### config.mk
export PLATFORM = ihp-sg13g2
export DESIGN_NAME = dadda_mac_acc
export DESIGN_NICKNAME = d
export VERILOG_FILES = /design/src/rtl/dadda_mac_pkg.sv /design/src/rtl/dadda_8x8_compressed.sv /design/src/rtl/dadda_mac_acc.sv
export SDC_FILE = /design/constraint.sdc
export NUM_CORES = 1
export LEC_CHECK = 0
export ABC_CLOCK_PERIOD_IN_PS = 6100
export BUFFER_PORTS_ARGS = -buffer_cell sg13g2_buf_2
export CAP_MARGIN = 20
export CORE_MARGIN = 20
export CORE_UTILIZATION = 60
export DETAILED_ROUTE_END_ITERATION = 12
export GPL_TIMING_DRIVEN = 0
export MAX_ROUTING_LAYER = Metal4
export PLACE_DENSITY = 0.79
export SLEW_MARGIN = 20
export SYNTH_ARGS = -nofsm -noshare
export SYNTH_HDL_FRONTEND = slang
export SYNTH_SLANG_ARGS = --single-unit
### constraint.sdc
create_clock -name clk -period 6.1 [get_ports clk]
set_input_delay 0.305 -clock clk [delete_from_list [all_inputs] [get_ports clk]]
set_output_delay 0.305 -clock clk [all_outputs]
set_load 0.01 [all_outputs]
### src/rtl/dadda_mac_pkg.sv
// Shared types and constants for the Dadda multiply-accumulate slice.
// Holds defaults, the debug FSM encoding and the carry-save helper.
package dadda_mac_pkg;

    localparam int ACC_W_DEF = 20;
    localparam int CNT_W_DEF = 8;
    localparam logic [15:0] MAX_PROD = 16'd65025;

    typedef enum logic {
        EMPTY,
        ACCUM
    } state_t;

    typedef struct packed {
        logic [7:0] a;
        logic [7:0] b;
        logic       last;
    } s1_t;

    typedef struct packed {
        logic [15:0] s;
        logic [15:0] c;
    } csa_t;

    // 3:2 compressor on whole rows; carries beyond bit 15 are dropped
    // because the final product always fits in 16 bits.
    function automatic csa_t csa(input logic [15:0] x,
                                 input logic [15:0] y,
                                 input logic [15:0] z);
        csa_t r;
        logic [15:0] maj;
        maj = (x & y) | (x & z) | (y & z);
        r.s = x ^ y ^ z;
        r.c = {maj[14:0], 1'b0};
        return r;
    endfunction

endpackage

### src/rtl/dadda_8x8_compressed.sv
// Unsigned 8x8 multiplier: partial products reduced 8-6-4-3-2
// through carry-save compressors, then one carry-propagate add.
module dadda_8x8_compressed
    import dadda_mac_pkg::*;
(
    input  logic [7:0]  a,
    input  logic [7:0]  b,
    output logic [15:0] P
);

    logic [15:0] pp [8];
    csa_t l1a, l1b, l2a, l2b, l3, l4;

    always_comb begin
        for (int i = 0; i < 8; i++) begin
            pp[i] = b[i] ? (16'(a) << i) : '0;
        end
    end

    assign l1a = csa(pp[0], pp[1], pp[2]);
    assign l1b = csa(pp[3], pp[4], pp[5]);
    assign l2a = csa(l1a.s, l1a.c, l1b.s);
    assign l2b = csa(l1b.c, pp[6], pp[7]);
    assign l3  = csa(l2a.s, l2a.c, l2b.s);
    assign l4  = csa(l3.s, l3.c, l2b.c);
    assign P   = l4.s + l4.c;

endmodule

### src/rtl/dadda_mac_acc.sv
// Streaming dot-product unit: operand register, Dadda multiplier,
// wide accumulator and a skid-free result register.
module dadda_mac_acc
    import dadda_mac_pkg::*;
#(
    parameter int ACC_W = ACC_W_DEF,
    parameter int CNT_W = CNT_W_DEF
) (
    input  logic             clk,
    input  logic             rst_n,
    input  logic             in_valid,
    output logic             in_ready,
    input  logic [7:0]       in_a,
    input  logic [7:0]       in_b,
    input  logic             in_last,
    output logic             out_valid,
    input  logic             out_ready,
    output logic [ACC_W-1:0] out_acc,
    output logic [CNT_W-1:0] out_count,
    output logic             out_ovf
);

    logic             s1_valid;
    s1_t              s1_q;
    logic [15:0]      prod;
    logic [ACC_W-1:0] acc;
    logic [CNT_W-1:0] cnt;
    logic             ovf_q;
    logic             stall;
    logic             fire;
    logic             fire_last;
    logic [ACC_W:0]   sum_ext;
    logic [CNT_W-1:0] cnt_next;
    logic             ovf_next;
    state_t           state_q;
    state_t           state_d;
    logic             is_empty;

    dadda_8x8_compressed u_mul (
        .a (s1_q.a),
        .b (s1_q.b),
        .P (prod)
    );

    // Only a last pair can block: it needs the result register free.
    assign stall     = s1_valid && s1_q.last && out_valid && !out_ready;
    assign in_ready  = !stall;
    assign fire      = s1_valid && !stall;
    assign fire_last = fire && s1_q.last;

    assign sum_ext  = {1'b0, acc} + (ACC_W + 1)'(prod);
    assign ovf_next = ovf_q | sum_ext[ACC_W];
    assign cnt_next = (cnt == '1) ? cnt : cnt + 1'b1;

    always_ff @(posedge clk) begin
        if (!rst_n) begin
            s1_valid <= 1'b0;
            s1_q     <= '0;
        end else if (in_ready) begin
            s1_valid <= in_valid;
            if (in_valid) begin
                s1_q <= '{a: in_a, b: in_b, last: in_last};
            end
        end
    end

    always_ff @(posedge clk) begin
        if (!rst_n) begin
            acc   <= '0;
            cnt   <= '0;
            ovf_q <= 1'b0;
        end else if (fire_last) begin
            acc   <= '0;
            cnt   <= '0;
            ovf_q <= 1'b0;
        end else if (fire) begin
            acc   <= sum_ext[ACC_W-1:0];
            cnt   <= cnt_next;
            ovf_q <= ovf_next;
        end
    end

    // A new result may replace the one being read in the same cycle.
    always_ff @(posedge clk) begin
        if (!rst_n) begin
            out_valid <= 1'b0;
            out_acc   <= '0;
            out_count <= '0;
            out_ovf   <= 1'b0;
        end else if (fire_last) begin
            out_valid <= 1'b1;
            out_acc   <= sum_ext[ACC_W-1:0];
            out_count <= cnt_next;
            out_ovf   <= ovf_next;
        end else if (out_ready) begin
            out_valid <= 1'b0;
        end
    end

    always_ff @(posedge clk) begin
        if (!rst_n) begin
            state_q <= EMPTY;
        end else begin
            state_q <= state_d;
        end
    end

    always_comb begin
        state_d = state_q;
        unique case (1'b1)
            fire_last:               state_d = EMPTY;
            fire && !s1_q.last:      state_d = ACCUM;
            default:                 state_d = state_q;
        endcase
    end

    always_comb begin
        is_empty = 1'b0;
        unique case (state_q)
            EMPTY:   is_empty = 1'b1;
            ACCUM:   is_empty = 1'b0;
            default: is_empty = 1'b0;
        endcase
    end

    always_ff @(posedge clk) begin
        if (rst_n) begin
            if (is_empty) begin
                assert (acc == '0 && cnt == '0);
            end
            assert (prod <= MAX_PROD);
        end
    end

endmodule

==> results by group, run 1 <==
Status
  – Outcome: finished, violations left
  – Failing checks: fanout limit

CTS
  – Root buffer cell: buf_8
  – Num CTS Buffers: 17
  – Worst-path clk slew: 0.03 ns
  – Hold buffer count at CTS: 0
  – Buffer depth of the longest clock path: 2
  – Clock Latency Late Sink: 0.31 ns
  – CTS sink count: 77
  – CTS H-Tree Depth: 4
  – Post-CTS Setup Bufs: 0
  – Post-CTS resize count: 0
  – CTS tree: built

Die
  – # Taps: 0
  – Top Ports: 52
  – Die Y: 186 um
  – Die area: 34,600 um^2
  – # rows: 37
  – Starting Density: 0.628
  – Core ar.: 20,300 um^2
  – Die X: 186 um

Layout
  – Nets: 1,201
  – Antenna cells: 0
  – Share of layout cells above drive strength 1: 0.0931
  – Layout area overhead: 16.5%

STA
  – Final Hold Fails: 0
  – RSZ-0062 raised after global routing: no
  – Fin crit period: 4.66 ns
  – Achievable frequency: 0.214 GHz
  – Count of final setup violators: 0
  – Final worst setup slack: 1.44 ns
  – Worst-margin pin slew: 0.360 ns
  – Fin Clk Skew: 0.0163 ns
  – Slew headroom: 0.856
  – Period utilization: 0.764
  – Max-fanout violation count: 1
  – Final Slew Violations: 0
  – Setup TNS: 0 ns

Synth
  – Cells after synthesis: 989
  – Top FF cell, synth: dfrbpq_1
  – Seq/Total Area, Yosys: 0.295
  – Yosys cell types: 34
  – Mapped Avg Cell Area: 12.9 um^2
  – Yosys top cell area share: 0.295
  – Cell taking the most area after synthesis: dfrbpq_1
  – Synth Cell Area: 12,800 um^2
  – Number of synthesized register bits: 77
  – Yosys warning count: 1
  – Top-count cell post-synth: nand2_1
  – Most frequent cells after synthesis: nand2_1, a21oi_1, nor2_1
  – Ranking of synthesized cells by area: dfrbpq_1, xnor2_1, nand2_1, a21oi_1, o21ai_1

Power
  – Switch share: 0.189
  – P_leak: 0.414 uW
  – Sequential share of power: 0.497
  – Worst VDD drop: 1.50 mV
  – Total power per unit cell area: 95.6 nW/um^2
  – Net Switching: 268 uW
  – Pint: 1150 uW
  – Comb pwr share: 0.109
  – Clock network power share: 0.394

Setup path
  – RR Endpoint: acc[18]$_SDFFE_PP0P_
  – WP data arrival: 4.85 ns
  – Critical-path top delay cell: a221oi_1
  – CP Buf/Inv Count: 6
  – Reg2reg path depth: 25
  – Critical path startpoint: s1_q[11]$_SDFFE_PN0P_
  – Slowest stage delay, CP: 0.36 ns
  – Crit path max fanout: 8
  – Crit path capture: acc[18]$_SDFFE_PP0P_
  – R2r setup slk: 1.44 ns
  – Most common cell on crit path: xnor2_1
  – RR Startpoint: s1_q[11]$_SDFFE_PN0P_
  – Worst setup EP type: flop
  – Cell family with most CP delay: simple AND/OR/NAND/NOR gates
  – Crit path depth: 25
  – WS Path Type: flop to flop
  – Data required, critical path: 6.28 ns
  – Startpoint Class: flop

Placement
  – Port Buffer Count: 49
  – Hpwl dp: 22,300 um
  – Post-Place Setup Slack: 1.52 ns
  – Routability congestion estimate: 0.615

Detailed routing
  – DR pass1 iterations: 6
  – Antenna-violating nets left: 0
  – DRC viols: 0
  – Total number of vias: 7,068
  – Final wirelength: 27,800 um
  – Routed len/inst: 23.5 um
  – 1st-iter DRT viols: 453
  – DR vias/cell: 5.98

GRT
  – First-pass GRT wire length: 43,900 um
  – Number of global-route vias before repair: 7,002
  – Global Route Usage Sum: 0.154
  – Overflow after GRT: 0
  – Largest net degree at the start of global routing: 17
  – Initial antenna violation count: 0

Flow run
  – Max cap viols: 0

Worst hold path
  – Hold Path Class: primary input to flop
  – Hold_sp: in_a[2]
## cells by family after synthesis
logic type / count (synthesis) / share of synthesized area
buffers and inverters: 95 / 0.0685
other: 1 / 0.000568
DFF: 77 / 0.295
and+or+nand+nor: 441 / 0.293
xor gates and xnor gates: 126 / 0.143
muxes: 9 / 0.0129
AOI/OAI and AO/OA: 240 / 0.187
## worst min-delay path, stage by stage
cell     delay (ns)
buf_2          0.06
nand3_1        0.03
a21oi_1        0.05
## state kept, by name, summed over array words and instances, names as in the netlist, 8 cells and up
name	flops
acc	20
cnt	8
out_acc	20
out_count	8
s1_q	17
## metrics by stage
stage / instances / total power (uW) / util / cell area (um^2) / hold WS, ns
6_report: 1181 / 1420 / 0.731 / 14900 / 0.171
5_1_grt: 1181 / 1470 / 0.731 / 14900 / 0.122
4_1_cts: 1181 / 1420 / 0.731 / 14900 / 0.144
3_5_place_dp: 1161 / 864 / 0.694 / 14100 / 0.280
3_3_place_gp: 1114 / 852 / 0.677 / 13800 / 0.280
2_1_floorplan: 1065 / 819 / - / 13300 / 0.270
## final cells by class
type | count | area (um^2)
clock inverter | 3 | 16.3
clock buffer | 17 | 749
tie | 77 | 559
inverter | 25 | 136
multi-input combinational | 816 | 8120
sequential | 77 | 3770
fill | 1028 | 5470
timing repair buffer | 96 | 786
buffer | 70 | 738
## power groups by stage
stage          Combinational, uW  Sequential [uW]  Clock [uW]
6_report                     155              707         561
5_1_grt                      170              707         589
4_1_cts                      152              707         566
3_5_place_dp                 151              712           0
3_3_place_gp                 140              712           0
2_1_floorplan                107              712           0
## layout by cell type, fill, tap and decap left out, types with 8 or more instances in the layout
cell type,n
xnor2_1,96
buf_2,65
a21oi_1,104
buf_16,16
or2_1,12
and2_1,35
nor3_1,28
mux2_1,8
a21o_1,17
a221oi_1,18
nand2_1,144
o21ai_1,80
nor2_1,98
xor2_1,30
nor2b_1,15
nand3_1,38
or3_1,9
buf_1,87
nand2b_1,22
dfrbpq_1,77
nand4_1,10
tiehi,77
buf_8,12
inv_1,28
a22oi_1,18
## worst min path at each step
stage	to	cells after the start
after global routing	s1_q[11]$_SDFFE_PN0P_	3
final	s1_q[11]$_SDFFE_PN0P_	3
after global placement	out_acc[18]$_SDFFE_PN0P_	2
after detailed placement	out_acc[18]$_SDFFE_PN0P_	2
after floorplan	ovf_q$_SDFFE_PP0P_	2
after CTS	s1_q[5]$_SDFFE_PN0P_	3
## metal layers
metal   share of wire  wire (um)  vias to the layer above  global-route usage
Metal2           0.50      13800                     3140               0.265
Metal1              -          -                     3708                   -
Metal3           0.46      12700                      220               0.185
Metal5              0          0                        -                   -
Metal4          0.044       1220                        0             0.00327
(Power assumes the default switching activity.)
==> run 2, diff against run 1 <==
--- a/config.mk
+++ b/config.mk
@@ -5,7 +5,7 @@
 export SDC_FILE = /design/constraint.sdc
 export NUM_CORES = 1
 export LEC_CHECK = 0
-export ABC_CLOCK_PERIOD_IN_PS = 6100
+export ABC_CLOCK_PERIOD_IN_PS = 4700
 export BUFFER_PORTS_ARGS = -buffer_cell sg13g2_buf_2
 export CAP_MARGIN = 20
 export CORE_MARGIN = 20
==> constraint.sdc (replaced) <==
create_clock -name clk -period 4.7 [get_ports clk]
set_input_delay 0.235 -clock clk [delete_from_list [all_inputs] [get_ports clk]]
set_output_delay 0.235 -clock clk [all_outputs]
set_load 0.01 [all_outputs]
==> run 2 against run 1 <==
Against the previous run: the run still ends with fanout limit unresolved; first-iteration DRC count shrank 5.3%; non-clock buffer count grew 10; clock skew is essentially flat; register-to-register slack lost 1.0 ns; combinational power grew 30%; sequential share of layout area shrank 0.15 points; total power grew 30%; setup slack lost 1.0 ns; largest cell class unchanged; core utilization grew 0.43 points; global-route usage is the same.
==> results by group, run 2 (synthesized netlist as in run 1, its figures left out) <==
Status
  – Outcome: finished, violations left
  – Failing checks: fanout limit

GRT
  – Largest net degree at the start of global routing: 17 (unchanged)
  – First-pass GRT wire length: 43,900 um (unchanged)
  – Global Route Usage Sum: 0.154 (unchanged)
  – Number of global-route vias before repair: 7,002 (unchanged)
  – Initial antenna violation count: 0 (unchanged)
  – Overflow after GRT: 0 (unchanged)

Setup path
  – Crit path max fanout: 8 (unchanged)
  – Startpoint Class: flop
  – WP data arrival: 4.48 ns (-0.37 ns)
  – CP Buf/Inv Count: 8 (+2)
  – Data required, critical path: 4.88 ns (-1.40 ns)
  – Slowest stage delay, CP: 0.25 ns (-0.11 ns)
  – Cell family with most CP delay: simple AND/OR/NAND/NOR gates
  – WS Path Type: flop to flop
  – Critical-path top delay cell: nor3_1
  – Worst setup EP type: flop

Detailed routing
  – Final wirelength: 28,000 um (+0.77%)
  – DR vias/cell: 5.97 (-0.26%)
  – Total number of vias: 7,109 (+0.58%)
  – Routed len/inst: 23.5 um (about the same)
  – Antenna-violating nets left: 0 (unchanged)
  – DR pass1 iterations: 4 (-2)
  – 1st-iter DRT viols: 429 (-5.3%)
  – DRC viols: 0 (unchanged)

Die
  – Die area: 34,600 um^2 (unchanged)
  – Die X: 186 um (unchanged)
  – Starting Density: 0.628 (unchanged)
  – # Taps: 0 (unchanged)
  – Top Ports: 52 (unchanged)
  – Die Y: 186 um (unchanged)
  – # rows: 37 (unchanged)
  – Core ar.: 20,300 um^2 (unchanged)

STA
  – Final Hold Fails: 0 (unchanged)
  – Final Slew Violations: 0 (unchanged)
  – Count of final setup violators: 0 (unchanged)
  – Setup TNS: 0 ns (unchanged)
  – Worst-margin pin slew: 0.376 ns (+0.0151 ns)
  – Max-fanout violation count: 1 (unchanged)
  – Achievable frequency: 0.233 GHz (+8.4%)
  – Final hold slack: 0.102 ns (-0.0697 ns)
  – Fin crit period: 4.30 ns (-0.363 ns)
  – Period utilization: 0.915 (+0.150)
  – Slew headroom: 0.850 (-0.00600)
  – Final worst setup slack: 0.401 ns (-1.04 ns)
  – Fin Clk Skew: 0.0164 ns (+0.0000648 ns)

CTS
  – Clock Latency Late Sink: 0.31 ns (about the same)
  – Buffer depth of the longest clock path: 2 (unchanged)
  – CTS sink count: 77 (unchanged)
  – Worst-path clk slew: 0.03 ns (about the same)
  – Root buffer cell: buf_8
  – Hold buffer count at CTS: 0 (unchanged)
  – Num CTS Buffers: 17 (unchanged)
  – CTS tree: built
  – CTS H-Tree Depth: 4 (unchanged)

Placement
  – Routability congestion estimate: 0.615 (unchanged)
  – Hpwl dp: 22,300 um (unchanged)
  – Placed cells: 1,161 (unchanged)
  – Post-Place Setup Slack: 0.121 ns (-1.40 ns)
  – Port Buffer Count: 49 (unchanged)

Worst hold path
  – Hold Path Class: primary input to flop

Power
  – Total power per unit cell area: 123 nW/um^2 (+29%)
  – Worst VDD drop: 1.95 mV (+30%)
  – P_leak: 0.410 uW (-0.94%)

Layout
  – Most frequent cells in the layout: nand2_1, a21oi_1, nor2_1
  – Antenna cells: 0 (unchanged)
  – Nets: 1,211 (+0.83%)
  – Layout area overhead: 17.1%
  – Most common cell after layout, fill and taps aside: nand2_1
  – Top Registers: acc (20), out_acc (20), s1_q (17)
  – Share of layout cells above drive strength 1: 0.0982 (+0.00510)
  – Post-Layout Cell Count: 1,191 (+0.85%)

Flow run
  – Max cap viols: 0 (unchanged)
## run 2: final cells by class
class                   count  area (um^2)
multi-input cells         816         8120
fillers                  1023         5380
flip-flops and latches     77         3770
repair buffers            106          869
clock buffers              17          749
plain buffers              70          738
tie cells                  77          559
inverters                  25          136
clock inverters             3         16.3
## run 2: power by group
| part | internal [uW] | switching (uW) | total, uW |
|---|---|---|---|
| clock network | 511 | 215 | 726 |
| logic | 75.9 | 126 | 202 |
| registers | 910 | 7.08 | 917 |
## run 2: path summary, 6_finish.rpt
path / start / endpoint / slack, ns / depth (start not counted)
worst max-delay path: s1_q[2]$_SDFFE_PN0P_ / acc[18]$_SDFFE_PP0P_ / 0.40 / 28
worst min register to register: out_acc[18]$_SDFFE_PN0P_ / out_acc[18]$_SDFFE_PN0P_ / 0.29 / 2
worst max register to register: s1_q[2]$_SDFFE_PN0P_ / acc[18]$_SDFFE_PP0P_ / 0.40 / 28
worst min-delay path: in_a[2] / s1_q[11]$_SDFFE_PN0P_ / 0.10 / 3
## run 2: metal layers
| layer | wire [um] | global-route usage | vias up |
|---|---|---|---|
| Metal5 | 0 | - | - |
| Metal2 | 14200 | 0.265 | 3183 |
| Metal1 | - | - | 3730 |
| Metal4 | 1080 | 0.00327 | 0 |
| Metal3 | 12700 | 0.185 | 196 |
## run 2: worst register-to-register path, delay by kind of cell (launching register included)
family	cells	stage delay, ns
mux	1	0.17
buf+inv	8	1.09
compound gates	9	1.33
simple gates	10	1.34
flops	1	0.23
## run 2: repair_timing
item	in CTS	in global routing
setup buffers	0	10
resized for setup	0	4
setup endpoints to repair	0	13
endpoints found under the hold margin	0	0
## run 2: stage by stage
step | util | cell area (um^2) | total power [uW]
after detailed placement | 0.694 | 14100 | 1120
final | 0.736 | 15000 | 1850
after global placement | 0.677 | 13800 | 1110
after floorplan | - | 13300 | 1060
after global routing | 0.736 | 15000 | 1900
after CTS | 0.731 | 14900 | 1850
==> run 3, diff against run 2 <==
--- a/config.mk
+++ b/config.mk
@@ -10,6 +10,7 @@
 export CAP_MARGIN = 20
 export CORE_MARGIN = 20
 export CORE_UTILIZATION = 60
+export CTS_BUF_LIST = sg13g2_buf_16
 export DETAILED_ROUTE_END_ITERATION = 12
 export GPL_TIMING_DRIVEN = 0
 export MAX_ROUTING_LAYER = Metal4
==> run 3 against run 2 <==
Against the previous run: the flow still finishes with violations (fanout limit); clock skew down 0.0022 ns; core utilization up 0.11 points; global-route usage about the same; sequential power about the same; cell area up 0.15%; non-clock buffer count unchanged; sequential cell count unchanged; hold slack better by 0.083 ns; critical path type unchanged; final cell count unchanged; combinational power about the same.
==> results by group, run 3 (synthesized netlist as in run 1, its figures left out) <==
Status
  – Outcome: finished, violations left
  – Failing checks: fanout limit

Die
  – Core ar.: 20,300 um^2 (unchanged)
  – Starting Density: 0.628 (unchanged)
  – Top Ports: 52 (unchanged)
  – Die area: 34,600 um^2 (unchanged)
  – # Taps: 0 (unchanged)
  – Die X: 186 um (unchanged)
  – Die Y: 186 um (unchanged)
  – # rows: 37 (unchanged)

CTS
  – CTS sink count: 77 (unchanged)
  – Num CTS Buffers: 17 (unchanged)
  – Buffer depth of the longest clock path: 2 (unchanged)
  – Clock Latency Late Sink: 0.22 ns (-0.09 ns)
  – Root buffer cell: buf_16
  – Hold buffer count at CTS: 0 (unchanged)
  – Worst-path clk slew: 0.02 ns (about the same)
  – CTS tree: built
  – CTS H-Tree Depth: 4 (unchanged)

Layout
  – Most common cell after layout, fill and taps aside: nand2_1
  – Post-Layout Cell Count: 1,191 (unchanged)
  – Antenna cells: 0 (unchanged)
  – Nets: 1,211 (unchanged)
  – Most frequent cells in the layout: nand2_1, a21oi_1, nor2_1
  – Layout area overhead: 17.3%
  – Top Registers: acc (20), out_acc (20), s1_q (17)
  – Share of layout cells above drive strength 1: 0.0982 (unchanged)
  – Final Util: 0.737 (+0.00107)

STA
  – Period utilization: 0.913 (-0.00186)
  – Worst-margin pin slew: 0.376 ns (+0.000115 ns)
  – Fin crit period: 4.29 ns (-0.00876 ns)
  – Fin Clk Skew: 0.0142 ns (-0.00217 ns)
  – Slew headroom: 0.850 (about the same)
  – Count of final setup violators: 0 (unchanged)
  – Final Hold Fails: 0 (unchanged)
  – Final Slew Violations: 0 (unchanged)
  – Max-fanout violation count: 1 (unchanged)
  – Achievable frequency: 0.233 GHz (+0.20%)

GRT
  – Overflow after GRT: 0 (unchanged)
  – GR Layer Usage Metal2: 0.269 (+0.00354)
  – Metal3 usage: 0.185 (unchanged)
  – Metal4 usage: 0.00131 (-0.00196)
  – Global Route Usage Sum: 0.154 (+0.000478)
  – Largest net degree at the start of global routing: 17 (unchanged)
  – Initial antenna violation count: 0 (unchanged)
  – First-pass GRT wire length: 44,100 um (+0.26%)
  – Number of global-route vias before repair: 6,988 (-0.20%)
  – Busiest grt layer: Metal2

Detailed routing
  – Antenna-violating nets left: 0 (unchanged)
  – DR vias/cell: 6.02 (+0.79%)
  – Routed len/inst: 23.6 um (+0.18%)
  – DR pass1 iterations: 5 (+1)
  – 1st-iter DRT viols: 440 (+2.6%)
  – Total number of vias: 7,165 (+0.79%)
  – Final wirelength: 28,000 um (+0.18%)
  – DRC viols: 0 (unchanged)

Power
  – Total power per unit cell area: 124 nW/um^2 (+0.44%)
  – Worst VDD drop: 2.88 mV (+48%)
  – P_leak: 0.409 uW (-0.12%)

Placement
  – Hpwl dp: 22,300 um (unchanged)
  – Port Buffer Count: 49 (unchanged)
  – Placed cells: 1,161 (unchanged)
  – Routability congestion estimate: 0.615 (unchanged)

Setup path
  – Reg2reg path depth: 31 (+11%)
  – Slowest stage delay, CP: 0.22 ns (-0.03 ns)
  – WP data arrival: 4.39 ns (-0.09 ns)
  – Most common cell on crit path: buf_1
  – Startpoint Class: flop
  – WS Path Type: flop to flop
  – Critical-path top delay cell: buf_1
  – Crit path max fanout: 8 (unchanged)
  – R2r setup slk: 0.41 ns (about the same)
  – Data required, critical path: 4.80 ns (-0.08 ns)
  – RR Endpoint: acc[18]$_SDFFE_PP0P_
  – RR Startpoint: s1_q[10]$_SDFFE_PN0P_
  – Worst setup EP type: flop

Worst hold path
  – Hold Path Sink: s1_q[11]$_SDFFE_PN0P_
  – Hold_sp: in_a[2]
  – Hold Path Class: primary input to flop
  – Hold Crit Depth: 3 (unchanged)

Flow run
  – Max cap viols: 0 (unchanged)
## run 3: cell count changes in the layout (fill, tap and decap cells not counted)
cell | previous run | this run
buf_16 | 16 | 17
buf_8 | 12 | 11
## run 3: layer usage
layer	up-vias	routed length, um
Metal4	0	1280
Metal5	-	0
Metal3	236	12800
Metal1	3726	-
Metal2	3203	14000
## run 3: timing repair
item                                    4_1_cts  5_1_grt
resized for setup                             0        4
setup buffers                                 0       10
endpoints found under the setup margin        0       13
## run 3: worst max-delay path by stage
| stage | startpoint | to | slack (ns) | depth (start not counted) |
|---|---|---|---|---|
| 2_1_floorplan | s1_q[1]$_SDFFE_PN0P_ | acc[17]$_SDFFE_PP0P_ | 1.37 | 24 |
| 3_3_place_gp | s1_q[2]$_SDFFE_PN0P_ | acc[18]$_SDFFE_PP0P_ | 0.79 | 23 |
| 3_5_place_dp | s1_q[11]$_SDFFE_PN0P_ | acc[18]$_SDFFE_PP0P_ | 0.12 | 26 |
| 4_1_cts | s1_q[11]$_SDFFE_PN0P_ | acc[18]$_SDFFE_PP0P_ | 0.10 | 26 |
| 5_1_grt | s1_q[6]$_SDFFE_PN0P_ | acc[18]$_SDFFE_PP0P_ | -0.03 | 31 |
| 6_report | s1_q[10]$_SDFFE_PN0P_ | acc[18]$_SDFFE_PP0P_ | 0.41 | 31 |
## run 3: worst max-delay path, delay by kind of cell (launching register included)
kind / cells / cell delay [ns]
compound gates: 8 / 0.93
xor+xnor: 2 / 0.30
mux: 1 / 0.16
simple gates: 8 / 1.04
flops: 1 / 0.17
buf+inv: 12 / 1.56
## run 3: layout make-up
class | instances | area, um^2
Timing Repair Buffer | 106 | 869
Sequential cell | 77 | 3770
Clock inverter | 3 | 16.3
Fill cell | 1021 | 5360
Clock buffer | 17 | 771
Inverter | 25 | 136
Tie cell | 77 | 559
Buffer | 70 | 738
Multi-Input combinational cell | 816 | 8120
## run 3: metrics by stage
step	total power [uW]	hold WS, ns	TNS, ns	worst slack [ns]	instance area [um^2]
floorplan	1060	0.270	0	1.37	13300
global placement	1110	0.280	0	0.790	13800
detailed placement	1120	0.280	0	0.121	14100
CTS	1860	0.168	0	0.103	14900
global route	1910	0.127	-0.0300	-0.0255	15000
finish	1860	0.185	0	0.409	15000
## run 3: power by group
group | switching [uW] | internal (uW)
Combinational | 126 | 75.9
Sequential | 7.03 | 911
Clock | 214 | 522
Total | 346 | 1510
